--- config.mk ---
export PLATFORM = ihp-sg13g2
export DESIGN_NAME = led_ripple_ctrl_flat
export DESIGN_NICKNAME = d
export VERILOG_FILES = /design/src/rtl/led_ripple_if.sv /design/src/rtl/led_ripple_ctrl.sv /design/src/flat_wrapper.sv
export SDC_FILE = /design/constraint.sdc
export NUM_CORES = 1
export LEC_CHECK = 0
export ABC_AREA = 1
export BUFFER_PORTS_ARGS = -buffer_cell sg13g2_buf_2
export CAP_MARGIN = 25
export CORE_MARGIN = 25
export CORE_UTILIZATION = 60
export CTS_BUF_LIST = sg13g2_buf_8
export CTS_CLUSTER_DIAMETER = 80
export DETAILED_ROUTE_END_ITERATION = 8
export PLACE_DENSITY = 0.83
export SLEW_MARGIN = 20
export SYNTH_ARGS = -nofsm -noshare
export SYNTH_HDL_FRONTEND = slang
export SYNTH_SLANG_ARGS = --single-unit
--- constraint.sdc ---
create_clock -name clk -period 2.4 [get_ports clk]
set_input_delay 0 -clock clk [delete_from_list [all_inputs] [get_ports clk]]
set_output_delay 0 -clock clk [all_outputs]
set_load 0.03 [all_outputs]
--- src/rtl/led_ripple_if.sv ---
// LED ripple control/status bundle: run controls and period reload in, LED drive and step strobe out.
// Ports: en, mode, period_load, period_in (controller -> generator); led, step (generator -> board/display).
// master = controlling side, slave = the pattern generator.
interface led_ripple_if #(
  parameter int WIDTH = 8,
  parameter int CNT_W = 16
);
  logic             en;
  logic [1:0]       mode;
  logic             period_load;
  logic [CNT_W-1:0] period_in;
  logic [WIDTH-1:0] led;
  logic             step;

  modport master (
    output en, mode, period_load, period_in,
    input  led, step
  );

  modport slave (
    input  en, mode, period_load, period_in,
    output led, step
  );
endinterface

--- src/rtl/led_ripple_ctrl.sv ---
// Parametrised LED pattern generator: rotate left/right, bounce and fill bar, advancing every `period` cycles.
// Ports: clk, rst_n (sync, active low), bus (slave: en, mode, period_load, period_in in; led, step out).
// led and step are registered; step pulses in the cycle a new led value first appears.
module led_ripple_ctrl #(
  parameter int WIDTH      = 8,
  parameter int SHIFT_TIME = 5,
  parameter int CNT_W      = 16
) (
  input  logic          clk,
  input  logic          rst_n,
  led_ripple_if.slave   bus
);

  typedef enum logic {
    DIR_LEFT  = 1'b0,
    DIR_RIGHT = 1'b1
  } dir_t;

  localparam logic [CNT_W-1:0] ONE        = CNT_W'(1);
  localparam logic [CNT_W-1:0] RST_PERIOD = CNT_W'(SHIFT_TIME);
  localparam logic [WIDTH-1:0] LED_INIT   = WIDTH'(1);

  logic [1:0]       mode_q,   mode_n;
  logic [CNT_W-1:0] cnt,      cnt_n;
  logic [CNT_W-1:0] period,   period_n;
  logic [WIDTH-1:0] led_q,    led_n;
  logic             step_q,   step_n;
  dir_t             dir,      dir_n;

  // Pattern advance candidates (only committed on a step edge)
  logic [WIDTH-1:0] adv_led;
  dir_t             adv_dir;

  // A step only happens when mode == mode_q, so mode_q selects the pattern.
  always_comb begin
    adv_led = led_q;
    adv_dir = dir;
    case (mode_q)
      2'b00: adv_led = {led_q[WIDTH-2:0], led_q[WIDTH-1]};
      2'b01: adv_led = {led_q[0], led_q[WIDTH-1:1]};
      2'b10: begin
        if (dir == DIR_LEFT) adv_led = led_q << 1;
        else                 adv_led = led_q >> 1;
        // Turn around on the step that lands on an end, so ends are not revisited.
        if (adv_led[WIDTH-1])  adv_dir = DIR_RIGHT;
        else if (adv_led[0])   adv_dir = DIR_LEFT;
      end
      default: begin
        // Shifting ones in also takes all-zeros to 0001; only all-ones needs a special case.
        if (&led_q) adv_led = '0;
        else        adv_led = {led_q[WIDTH-2:0], 1'b1};
      end
    endcase
  end

  // Next-state with priority: mode change > period load > step > idle.
  always_comb begin
    mode_n   = mode_q;
    cnt_n    = cnt;
    period_n = period;
    led_n    = led_q;
    step_n   = 1'b0;
    dir_n    = dir;

    if (bus.mode != mode_q) begin
      mode_n = bus.mode;
      led_n  = LED_INIT;
      cnt_n  = '0;
      dir_n  = DIR_LEFT;
    end else if (bus.period_load) begin
      period_n = (bus.period_in == '0) ? ONE : bus.period_in;
      cnt_n    = '0;
    end else if (bus.en) begin
      // cnt is cleared on every load, so it never passes period-1 and never wraps.
      if (cnt == period - ONE) begin
        cnt_n  = '0;
        led_n  = adv_led;
        dir_n  = adv_dir;
        step_n = 1'b1;
      end else begin
        cnt_n = cnt + ONE;
      end
    end
  end

  always_ff @(posedge clk) begin
    if (!rst_n) begin
      mode_q <= 2'b00;
      cnt    <= '0;
      period <= RST_PERIOD;
      led_q  <= LED_INIT;
      step_q <= 1'b0;
      dir    <= DIR_LEFT;
    end else begin
      mode_q <= mode_n;
      cnt    <= cnt_n;
      period <= period_n;
      led_q  <= led_n;
      step_q <= step_n;
      dir    <= dir_n;
    end
  end

  assign bus.led  = led_q;
  assign bus.step = step_q;

endmodule

--- src/flat_wrapper.sv ---
// flat-port wrapper written by rule: the top's interface ports become plain ports
module led_ripple_ctrl_flat 
#(
  parameter int WIDTH      = 8,
  parameter int SHIFT_TIME = 5,
  parameter int CNT_W      = 16
)
  (clk, rst_n, bus_en, bus_mode, bus_period_load, bus_period_in, bus_led, bus_step);
  led_ripple_if #(.WIDTH(WIDTH), .CNT_W(CNT_W)) bus_i ();
  input  logic clk;
  input  logic rst_n;
  input wire logic [$bits(bus_i.en)-1:0] bus_en;
  input wire logic [$bits(bus_i.mode)-1:0] bus_mode;
  input wire logic [$bits(bus_i.period_load)-1:0] bus_period_load;
  input wire logic [$bits(bus_i.period_in)-1:0] bus_period_in;
  output wire logic [$bits(bus_i.led)-1:0] bus_led;
  output wire logic [$bits(bus_i.step)-1:0] bus_step;
  assign bus_i.en = bus_en;
  assign bus_i.mode = bus_mode;
  assign bus_i.period_load = bus_period_load;
  assign bus_i.period_in = bus_period_in;
  assign bus_led = bus_i.led;
  assign bus_step = bus_i.step;
  led_ripple_ctrl #(.WIDTH(WIDTH), .SHIFT_TIME(SHIFT_TIME), .CNT_W(CNT_W)) u_core (.clk(clk), .rst_n(rst_n), .bus(bus_i));
endmodule
==> results of run 1 <==
-- per-layer routing --
layer	track usage	routed length [um]
Metal3	0.0932	3560
Metal5	0	0
Metal2	0.160	4560
Metal4	0	185
-- how the worst max path moves through the flow --
stage                     startpoint              to  cells after the start
finish              u_core.period[1]  u_core.cnt[11]                     13
global route        u_core.period[1]  u_core.cnt[13]                     13
CTS                 u_core.period[1]  u_core.cnt[11]                     13
detailed placement  u_core.period[1]  u_core.cnt[11]                     13
global placement    u_core.period[0]  u_core.cnt[11]                     13
floorplan           u_core.period[0]  u_core.cnt[11]                     13
-- cells in the final DEF, fill, tap and decap left out, types with 3 or more instances in the layout --
master	n
sg13g2_nor2_1	21
sg13g2_xnor2_1	15
sg13g2_nor4_1	11
sg13g2_nand2_1	68
sg13g2_nor2b_1	11
sg13g2_o21ai_1	18
sg13g2_buf_8	9
sg13g2_a21oi_1	31
sg13g2_nor3_2	4
sg13g2_a22oi_1	7
sg13g2_nor2_2	6
sg13g2_buf_2	31
sg13g2_nand4_1	6
sg13g2_nand3_1	19
sg13g2_dfrbpq_1	44
sg13g2_dlygate4sd3_1	3
sg13g2_tiehi	44
sg13g2_nor3_1	17
sg13g2_buf_1	13
sg13g2_inv_1	41
-- cells by family after synthesis --
| family | count (synthesis) |
|---|---|
| and+or+nand+nor | 167 |
| DFF | 44 |
| AOI/OAI and AO/OA | 56 |
| buffers and inverters | 47 |
| other | 1 |
| xor gates and xnor gates | 16 |
-- sequential cells by signal, summed over array words and instances, names as in the netlist --
name / cells
u_core.bus.led: 8
u_core.cnt: 16
u_core.period: 16
u_core.bus.step: 1
u_core.dir: 1
u_core.mode_q: 2
-- Yosys cell counts (all sizes together) (6+ instances only) --
cell     n
nand2   70
dfrbpq  44
inv     39
a21oi   31
nor2    27
nor3    21
nand3   19
o21ai   18
xnor2   15
nor2b   11
nor4    11
buf      8
a22oi    7
nand4    6
-- layout make-up --
cell class | instances | area (um2)
clock buffer | 9 | 212
clock inverter | 4 | 21.8
fill | 334 | 1730
inverter | 39 | 216
multi-input combinational | 239 | 2190
sequential | 44 | 2160
tie | 44 | 319
timing repair buffer | 47 | 425
-- worst register-to-register path: stages, from the launching register on --
cell             delay [ns]
sg13g2_dfrbpq_1        0.19
sg13g2_nor2_2          0.09
sg13g2_nand4_1         0.19
sg13g2_nor3_2          0.14
sg13g2_nand4_1         0.19
sg13g2_nor3_2          0.19
sg13g2_nand4_1         0.21
sg13g2_xnor2_1         0.12
sg13g2_nand3_1         0.10
sg13g2_nor2_2          0.16
sg13g2_inv_2           0.07
sg13g2_nor2_2          0.14
sg13g2_buf_2           0.17
sg13g2_nor4_1          0.06
-- power breakdown --
group          internal, mW  switching, mW  total [mW]
combinational        0.0452         0.0754       0.121
clock                 0.280          0.189       0.469
sequential             1.01         0.0100        1.02
total                  1.34          0.274        1.61
-- through the flow --
step	util	total power, mW
2_1_floorplan	-	1.11
3_3_place_gp	0.723	1.14
3_5_place_dp	0.723	1.15
4_1_cts	0.762	1.62
5_1_grt	0.762	1.67
6_report	0.762	1.61
==> qor.log, run 1 <==
[critical_path] cell depth of the worst flop-to-flop path 13
[die] Core Region 0.00726 mm2
[clock_tree] PostCTS Resize Cnt 0
[die] Boundary Pins 31
[routing] routed via count 2,306
[logic_synthesis] library cells used by synthesis 24
[sta] Final min period 2.14 ns
[sta] final worst path period share 0.893
[place] cell count after placement 410
[critical_path] CP Buf/Inv Count 2
[place] Cell Area, Placed 0.00525 mm2
[routing] via density per instance 5.41
[layout] share of post-route cells with drive strength above 1 0.127
[clock_tree] buffers inserted during post-CTS setup optimization 0
[power] power per cell area 291 mW/mm2
[die] x dimension of the die 138 um
[power] worst ir drop on vdd 2.49 mV
[critical_path] origin of the critical flop-to-flop path u_core.period[1]
[min_path] Hold Path Cell Cnt 3
[critical_path] type of the worst setup path register to register
[clock_tree] hold bufs inserted after CTS 3
[routing] drt first pass iters 5
[clock_tree] root cell of the clock tree sg13g2_buf_8
[critical_path] CP cell instances nor2_2, nand4_1, nor3_2, nand4_1, nor3_2, nand4_1, xnor2_1, nand3_1, nor2_2, inv_2, nor2_2, buf_2, nor4_1
[sta] maximum operating frequency 466 MHz
[logic_synthesis] simple-gate area share of the yosys netlist 0.308
[routing] Final ANT Viol Nets 0
[die] Die Height 138 um
[run_status] outcome completed
[layout] number of antenna cells inserted 0
[sta] remaining max-slew budget at the tightest pin 0.890
[die] DIE AREA 0.0190 mm2
[logic_synthesis] largest family of logic cells by synthesized area simple AND/OR/NAND/NOR gates
[logic_synthesis] Cells after Synth 331
[logic_synthesis] xor/xnor cell area share of the yosys netlist 0.0500
[sta] worst hold slack across all endpoints 0.00858 ns
[min_path] Hold Path Origin bus_period_in[15]
[routing] routed length per placed instance 19.5 um
[global_routing] maximum number of pins on one net before global-route repair 9
[power] leakage power total 134 nW
[clock_tree] sinks on the clock net 44
[place] DP Wirelength 6510 um
[sta] number of hold violations in the final report 0
[die] effective utilization at floorplan 0.640
[min_path] worst min-delay path class input port to register
[logic_synthesis] complex-gate fraction of the synthesized area 0.112
[place] count of port buffers added during placement 30
[layout] number of non-filler instances in the completed layout 426
[logic_synthesis] multiplexer area fraction after synthesis 0
[layout] final std cell area, no fill 0.00554 mm2
[sta] Post-Route Setup TNS 0 ns
[critical_path] critical path capture point type register
[clock_tree] clock buffers created by TritonCTS 9
[layout] post-synthesis to final-layout area growth 19.1%
[die] row count 22
[layout] Total Nets Final 446
[critical_path] CP delay by family, top simple AND/OR/NAND/NOR gates
[critical_path] highest fanout seen on the critical path 8
[sta] number of max-fanout violations in the final report 0
[job] Max-cap violations 0
[global_routing] number of global-route vias before repair 2,345
[logic_synthesis] sequential fraction of the synthesis area 0.464
[sta] largest clock skew in the final design 0.00349 ns
[sta] final setup margin 0.256 ns
[logic_synthesis] average cell area after synthesis 14.0 um2
[die] well tap count 0
[logic_synthesis] biggest area consumer among synthesized cells sg13g2_dfrbpq_1
[min_path] capture endpoint of the worst hold path u_core.period[15]
[clock_tree] worst-skew pair later-pin latency 0.17 ns
[sta] endpoints failing setup 0
[routing] number of DRC violations after detailed routing 0
[critical_path] Setup crit start kind register
[clock_tree] total number of H-tree levels 3
[global_routing] GRT overflow 0
[logic_synthesis] Post-Syn Area 0.00465 mm2
[sta] count of pins over their slew limit 0
[place] Place WS 0.267 ns
[logic_synthesis] top area cells in the synthesized netlist sg13g2_dfrbpq_1 46%, sg13g2_nand2_1 11%, sg13g2_a21oi_1 6.1%
[critical_path] highest cell delay on the worst timing path 0.21 ns
[logic_synthesis] number of synthesized register bits 44
[critical_path] WP data required 2.45 ns
[logic_synthesis] portion of synthesized cell area occupied by the leading cell type 0.464
[critical_path] standard cell with the maximum stage delay on the critical path sg13g2_nand4_1
[global_routing] overall fraction of global-route tracks in use 0.0614
[global_routing] first-pass GRT wire length 13,700 um
[clock_tree] clock tree from TritonCTS done
[global_routing] antenna violations before repair 0
[sta] transition time at the pin with the least slew margin 0.275 ns
[critical_path] reg2reg end u_core.cnt[11]
[place] placer congestion estimate 0.485
[logic_synthesis] dominant register cell in the synthesized netlist sg13g2_dfrbpq_1
[routing] post-detailed-routing wire length 8300 um
[logic_synthesis] number of synthesis warnings 1
[critical_path] worst endpoint data arrival time 2.19 ns
[sta] setup repair after global routing missed its margin no
[routing] number of DRC markers in iteration 0 157
[clock_tree] Clk pin slew, worst setup/hold paths 0.03 ns
[critical_path] Worst R2R Setup Slack 0.26 ns
[clock_tree] Max Root-Sink Buffers 2
Note: power is estimated with default switching activity, not from simulation.
==> run 2, diff against run 1 <==
--- a/config.mk
+++ b/config.mk
@@ -9,11 +9,10 @@
 export BUFFER_PORTS_ARGS = -buffer_cell sg13g2_buf_2
 export CAP_MARGIN = 25
 export CORE_MARGIN = 25
-export CORE_UTILIZATION = 60
+export CORE_UTILIZATION = 40
 export CTS_BUF_LIST = sg13g2_buf_8
 export CTS_CLUSTER_DIAMETER = 80
 export DETAILED_ROUTE_END_ITERATION = 8
-export PLACE_DENSITY = 0.83
 export SLEW_MARGIN = 20
 export SYNTH_ARGS = -nofsm -noshare
 export SYNTH_HDL_FRONTEND = slang
==> qor.log, run 2 (synthesis results as in run 1) <==
[layout] final std cell area, no fill 0.00558 mm2
[layout] share of post-route cells with drive strength above 1 0.131
[global_routing] antenna violations before repair 0
[sta] final worst path period share 0.900
[power] leakage power total 377 nW
[sta] endpoints failing setup 0
[die] x dimension of the die 158 um
[critical_path] highest fanout seen on the critical path 4
[routing] routed length per placed instance 19.9 um
[routing] drt first pass iters 4
[critical_path] first element of the critical path u_core.cnt[0]
[global_routing] overall fraction of global-route tracks in use 0.0510
[place] placer congestion estimate 0.490
[routing] post-detailed-routing wire length 8530 um
[min_path] worst min-delay path class input port to register
[clock_tree] clock tree from TritonCTS done
[die] well tap count 0
[clock_tree] Clk pin slew, worst setup/hold paths 0.03 ns
[critical_path] reg2reg end u_core.cnt[15]
[place] Cell Area, Placed 0.00526 mm2
[layout] final core utilization 0.492
[critical_path] standard cell with the maximum stage delay on the critical path sg13g2_dfrbpq_1
[layout] most frequent cells in the layout 68 x sg13g2_nand2_1, 44 x sg13g2_dfrbpq_1, 44 x sg13g2_tiehi
[sta] transition time at the pin with the least slew margin 0.343 ns
[min_path] Hold Path Cell Cnt 3
[clock_tree] clock buffers created by TritonCTS 9
[die] Boundary Pins 31
[routing] Final ANT Viol Nets 0
[critical_path] CP cell instances inv_1, nor3_2, inv_1, nor3_2, nand2_2, nor2_2, nand2_1, nor2_2, nand2_1, nor2_2, nand2_1, nor2_1, nand2_1, nor2_1, nand2_1, xor2_1, nor3_1
[place] count of port buffers added during placement 30
[clock_tree] total number of H-tree levels 3
[routing] routed via count 2,326
[clock_tree] root cell of the clock tree sg13g2_buf_8
[clock_tree] sinks on the clock net 44
[min_path] capture endpoint of the worst hold path u_core.mode_q[0]
[sta] remaining max-slew budget at the tightest pin 0.863
[die] DIE AREA 0.0249 mm2
[sta] largest clock skew in the final design 0.00300 ns
[critical_path] cell depth of the worst flop-to-flop path 17
[job] Max-cap violations 0
[critical_path] type of the worst setup path register to register
[sta] Post-Route Setup TNS 0 ns
[power] Pwr Total 1.62 mW
[sta] count of pins over their slew limit 0
[layout] post-synthesis to final-layout area growth 20.0%
[layout] most common library cell in the layout ignoring fill and taps sg13g2_nand2_1
[critical_path] critical path capture point type register
[routing] number of DRC markers in iteration 0 104
[die] Die Height 158 um
[min_path] Hold Path Origin rst_n
[clock_tree] worst-skew pair later-pin latency 0.18 ns
[die] Core Region 0.0113 mm2
[sta] number of hold violations in the final report 0
[routing] number of DRC violations after detailed routing 0
[global_routing] first-pass GRT wire length 14,000 um
[critical_path] most used cell along the critical path sg13g2_nand2_1
[run_status] outcome completed
[layout] Total Nets Final 448
[routing] via density per instance 5.43
[power] power per cell area 291 mW/mm2
[sta] maximum operating frequency 463 MHz
[place] cell count after placement 409
[critical_path] origin of the critical flop-to-flop path u_core.cnt[0]
[global_routing] maximum number of pins on one net before global-route repair 9
[critical_path] Worst R2R Setup Slack 0.24 ns
[layout] number of antenna cells inserted 0
[global_routing] number of global-route vias before repair 2,414
[power] worst ir drop on vdd 3.48 mV
[sta] number of max-fanout violations in the final report 0
[die] effective utilization at floorplan 0.410
[sta] setup repair after global routing missed its margin no
[place] Place WS 0.265 ns
[sta] worst hold slack across all endpoints 0.00347 ns
[sta] Final min period 2.16 ns
[layout] number of non-filler instances in the completed layout 428
[sta] final setup margin 0.240 ns
[critical_path] WP data required 2.44 ns
[die] row count 28
[place] DP Wirelength 6710 um
[clock_tree] Max Root-Sink Buffers 2
[critical_path] highest cell delay on the worst timing path 0.21 ns
[critical_path] Setup crit start kind register
[layout] FILL cells 696
[critical_path] worst endpoint data arrival time 2.20 ns
[global_routing] GRT overflow 0
-- run 2: changes by cell type in the layout (fill, tap and decap cells not counted), sizes merged --
| cell | before | now |
|---|---|---|
| dlygate4sd3 | 3 | 4 |
| buf | 53 | 54 |
-- run 2: final cells by class --
class / count / area, um2 / area share
inverter: 39 / 216 / 0.0387
clock buffer: 9 / 212 / 0.0381
timing repair buffer: 49 / 466 / 0.0836
clock inverter: 4 / 21.8 / 0.00390
multi-input combinational: 239 / 2190 / 0.392
tie: 44 / 319 / 0.0573
sequential: 44 / 2160 / 0.386
-- run 2: worst max-delay path by stage --
stage / slack [ns] / end / cells past startpoint
after CTS: 0.24 / u_core.bus.led[4] / 13
after detailed placement: 0.26 / u_core.bus.led[3] / 13
after floorplan: 0.58 / u_core.cnt[11] / 13
after global placement: 0.34 / u_core.bus.led[4] / 13
final: 0.24 / u_core.cnt[15] / 17
after global routing: 0.02 / u_core.cnt[15] / 17
-- run 2: layer usage --
layer | routed length (um) | vias to the layer above | track usage
Metal1 | - | 1283 | -
Metal2 | 4490 | 1005 | 0.127
Metal3 | 3820 | 38 | 0.0812
Metal4 | 214 | 0 | 0.000746
Metal5 | 0 | - | 0
-- run 2: critical path, delay by kind of cell (launching register included) --
kind | cells | cell delay (ns)
XOR/XNOR | 1 | 0.11
buffers and inverters | 2 | 0.16
flip-flops | 1 | 0.21
AND/OR/NAND/NOR | 14 | 1.56
-- run 2: repair_timing --
| item | 4_1_cts | 5_1_grt |
|---|---|---|
| gates resized for setup | 0 | 1 |
| hold buffers | 4 | 0 |
| hold endpoints to repair | 4 | 0 |
| setup buffers | 0 | 2 |
| setup endpoints to repair | 0 | 8 |
-- run 2: where the power goes --
group / total [mW] / switching [mW] / internal [mW]
clock network: 0.478 / 0.197 / 0.280
registers: 1.02 / 0.0101 / 1.01
logic: 0.121 / 0.0741 / 0.0469
==> run 3, diff against run 2 <==
--- a/config.mk
+++ b/config.mk
@@ -10,7 +10,7 @@
 export CAP_MARGIN = 25
 export CORE_MARGIN = 25
 export CORE_UTILIZATION = 40
-export CTS_BUF_LIST = sg13g2_buf_8
+export CTS_BUF_LIST = sg13g2_buf_4 sg13g2_buf_8
 export CTS_CLUSTER_DIAMETER = 80
 export DETAILED_ROUTE_END_ITERATION = 8
 export SLEW_MARGIN = 20
==> qor.log, run 3 (synthesis results as in run 1) <==
[sta] remaining max-slew budget at the tightest pin 0.863
[routing] post-detailed-routing wire length 8830 um
[sta] Final min period 2.18 ns
[clock_tree] clock tree from TritonCTS done
[global_routing] first-pass GRT wire length 14,500 um
[layout] final std cell area, no fill 0.00576 mm2
[die] Boundary Pins 31
[die] Die Height 158 um
[critical_path] critical path capture point type register
[die] DIE AREA 0.0249 mm2
[clock_tree] clock buffers created by TritonCTS 9
[die] Core Region 0.0113 mm2
[sta] setup repair after global routing missed its margin no
[sta] number of hold violations in the final report 0
[die] row count 28
[routing] length of routed wiring on Metal2 4780 um
[power] P_sw 0.257 mW
[power] fraction of power spent switching nets 0.175
[sta] Post-Route Setup TNS 0 ns
[sta] maximum operating frequency 458 MHz
[clock_tree] Max Root-Sink Buffers 2
[critical_path] worst endpoint data arrival time 2.28 ns
[sta] transition time at the pin with the least slew margin 0.343 ns
[place] placer congestion estimate 0.490
[sta] final worst path period share 0.909
[routing] Final ANT Viol Nets 0
[layout] share of post-route cells with drive strength above 1 0.126
[clock_tree] total number of H-tree levels 3
[sta] number of max-fanout violations in the final report 0
[layout] Total Nets Final 464
[global_routing] overall fraction of global-route tracks in use 0.0523
[critical_path] type of the worst setup path register to register
[layout] post-synthesis to final-layout area growth 23.9%
[die] well tap count 0
[critical_path] cell depth of the worst flop-to-flop path 17
[global_routing] GRT overflow 0
[routing] routed via count 2,418
[sta] endpoints failing setup 0
[global_routing] number of global-route vias before repair 2,466
[die] effective utilization at floorplan 0.410
[power] proportion of power drawn by flip-flops and latches 0.693
[run_status] outcome completed
[critical_path] highest fanout seen on the critical path 4
[routing] via density per instance 5.45
[routing] number of DRC violations after detailed routing 0
[power] worst ir drop on vdd 2.29 mV
[power] Clock power frac 0.213
[clock_tree] worst-skew pair later-pin latency 0.23 ns
[power] power per cell area 255 mW/mm2
[power] internal cell power 1.21 mW
[routing] routed wl Metal3 3880 um
[place] count of port buffers added during placement 30
[sta] count of pins over their slew limit 0
[layout] most frequent cells in the layout 68 x sg13g2_nand2_1, 44 x sg13g2_dfrbpq_1, 44 x sg13g2_tiehi
[critical_path] WP data required 2.50 ns
[sta] largest clock skew in the final design 0.00519 ns
[die] x dimension of the die 158 um
[global_routing] maximum number of pins on one net before global-route repair 9
[min_path] Hold Path Cell Cnt 3
[layout] most common library cell in the layout ignoring fill and taps sg13g2_nand2_1
[power] combinational share of power 0.094
[power] leakage power total 370 nW
[routing] routed length per placed instance 19.9 um
[place] Cell Area, Placed 0.00526 mm2
[routing] drt first pass iters 4
[critical_path] Setup crit start kind register
[clock_tree] sinks on the clock net 44
[clock_tree] Clk pin slew, worst setup/hold paths 0.05 ns
[layout] number of antenna cells inserted 0
[routing] routed wl Metal4 173 um
[min_path] worst min-delay path class input port to register
[clock_tree] root cell of the clock tree sg13g2_buf_4
[place] DP Wirelength 6710 um
[global_routing] antenna violations before repair 0
[routing] number of DRC markers in iteration 0 133
[job] Max-cap violations 0
## run 3: changes by cell type in the layout (fill, tap and decap cells not counted)
cell                  change
sg13g2_buf_4              +9
sg13g2_buf_8              -9
sg13g2_dlygate4sd3_1     +16
## run 3: timing repair
item / CTS / global route
setup endpoints to repair: 0 / 8
hold buffers: 20 / 0
setup buffers: 0 / 2
gates resized for setup: 0 / 1
endpoints found under the hold margin: 20 / 0
## run 3: worst paths after layout
check	startpoint	endpoint	slack, ns
hold reg to reg	u_core.cnt[7]	u_core.cnt[7]	0.30
setup / recovery	u_core.cnt[0]	u_core.cnt[15]	0.22
hold / removal	bus_period_in[13]	u_core.period[13]	0.01
setup reg to reg	u_core.cnt[0]	u_core.cnt[15]	0.22
## run 3: critical path: stages, from the launching register on
cell and delay, ns:
sg13g2_dfrbpq_1 0.22, sg13g2_inv_1 0.09, sg13g2_nor3_2 0.15, sg13g2_inv_1 0.08, sg13g2_nor3_2 0.14, sg13g2_nand2_2 0.09, sg13g2_nor2_2 0.10, sg13g2_nand2_1 0.10
sg13g2_nor2_2 0.11, sg13g2_nand2_1 0.10, sg13g2_nor2_2 0.11, sg13g2_nand2_1 0.09, sg13g2_nor2_1 0.15, sg13g2_nand2_1 0.10, sg13g2_nor2_1 0.14, sg13g2_nand2_1 0.09
sg13g2_xor2_1 0.11, sg13g2_nor3_1 0.10
## run 3: stage by stage
| stage | hold WS (ns) | total power, mW | cells | worst slack, ns | utilization |
|---|---|---|---|---|---|
| finish | 0.0137 | 1.47 | 444 | 0.218 | 0.508 |
| global route | 0.0105 | 1.54 | 444 | 0.00694 | 0.508 |
| CTS | 0.00592 | 1.48 | 442 | 0.234 | 0.507 |
| detailed placement | 0.162 | 1.15 | 409 | 0.265 | 0.464 |
| global placement | 0.158 | 1.15 | 409 | 0.336 | 0.464 |
| floorplan | 0.0794 | 1.11 | 374 | 0.582 | - |
## run 3: layer usage
layer,part of all wire,vias up,global-route usage
Metal2,0.54,1064,0.133
Metal4,0.020,0,0
Metal5,0,-,0
Metal1,-,1319,-
Metal3,0.44,35,0.0825
## run 3: area by class of cell
type                       count  area [um2]
fill                         681        5570
multi-input combinational    239        2190
sequential                    44        2160
timing repair buffer          65         728
tie                           44         319
inverter                      39         216
clock buffer                   9         131
clock inverter                 4        21.8
## run 3: power by group through the flow
stage / logic, mW / clock network, mW / registers [mW]
floorplan: 0.0812 / 0 / 1.03
global placement: 0.114 / 0 / 1.03
detailed placement: 0.116 / 0 / 1.03
CTS: 0.136 / 0.323 / 1.02
global route: 0.156 / 0.360 / 1.02
finish: 0.138 / 0.313 / 1.02
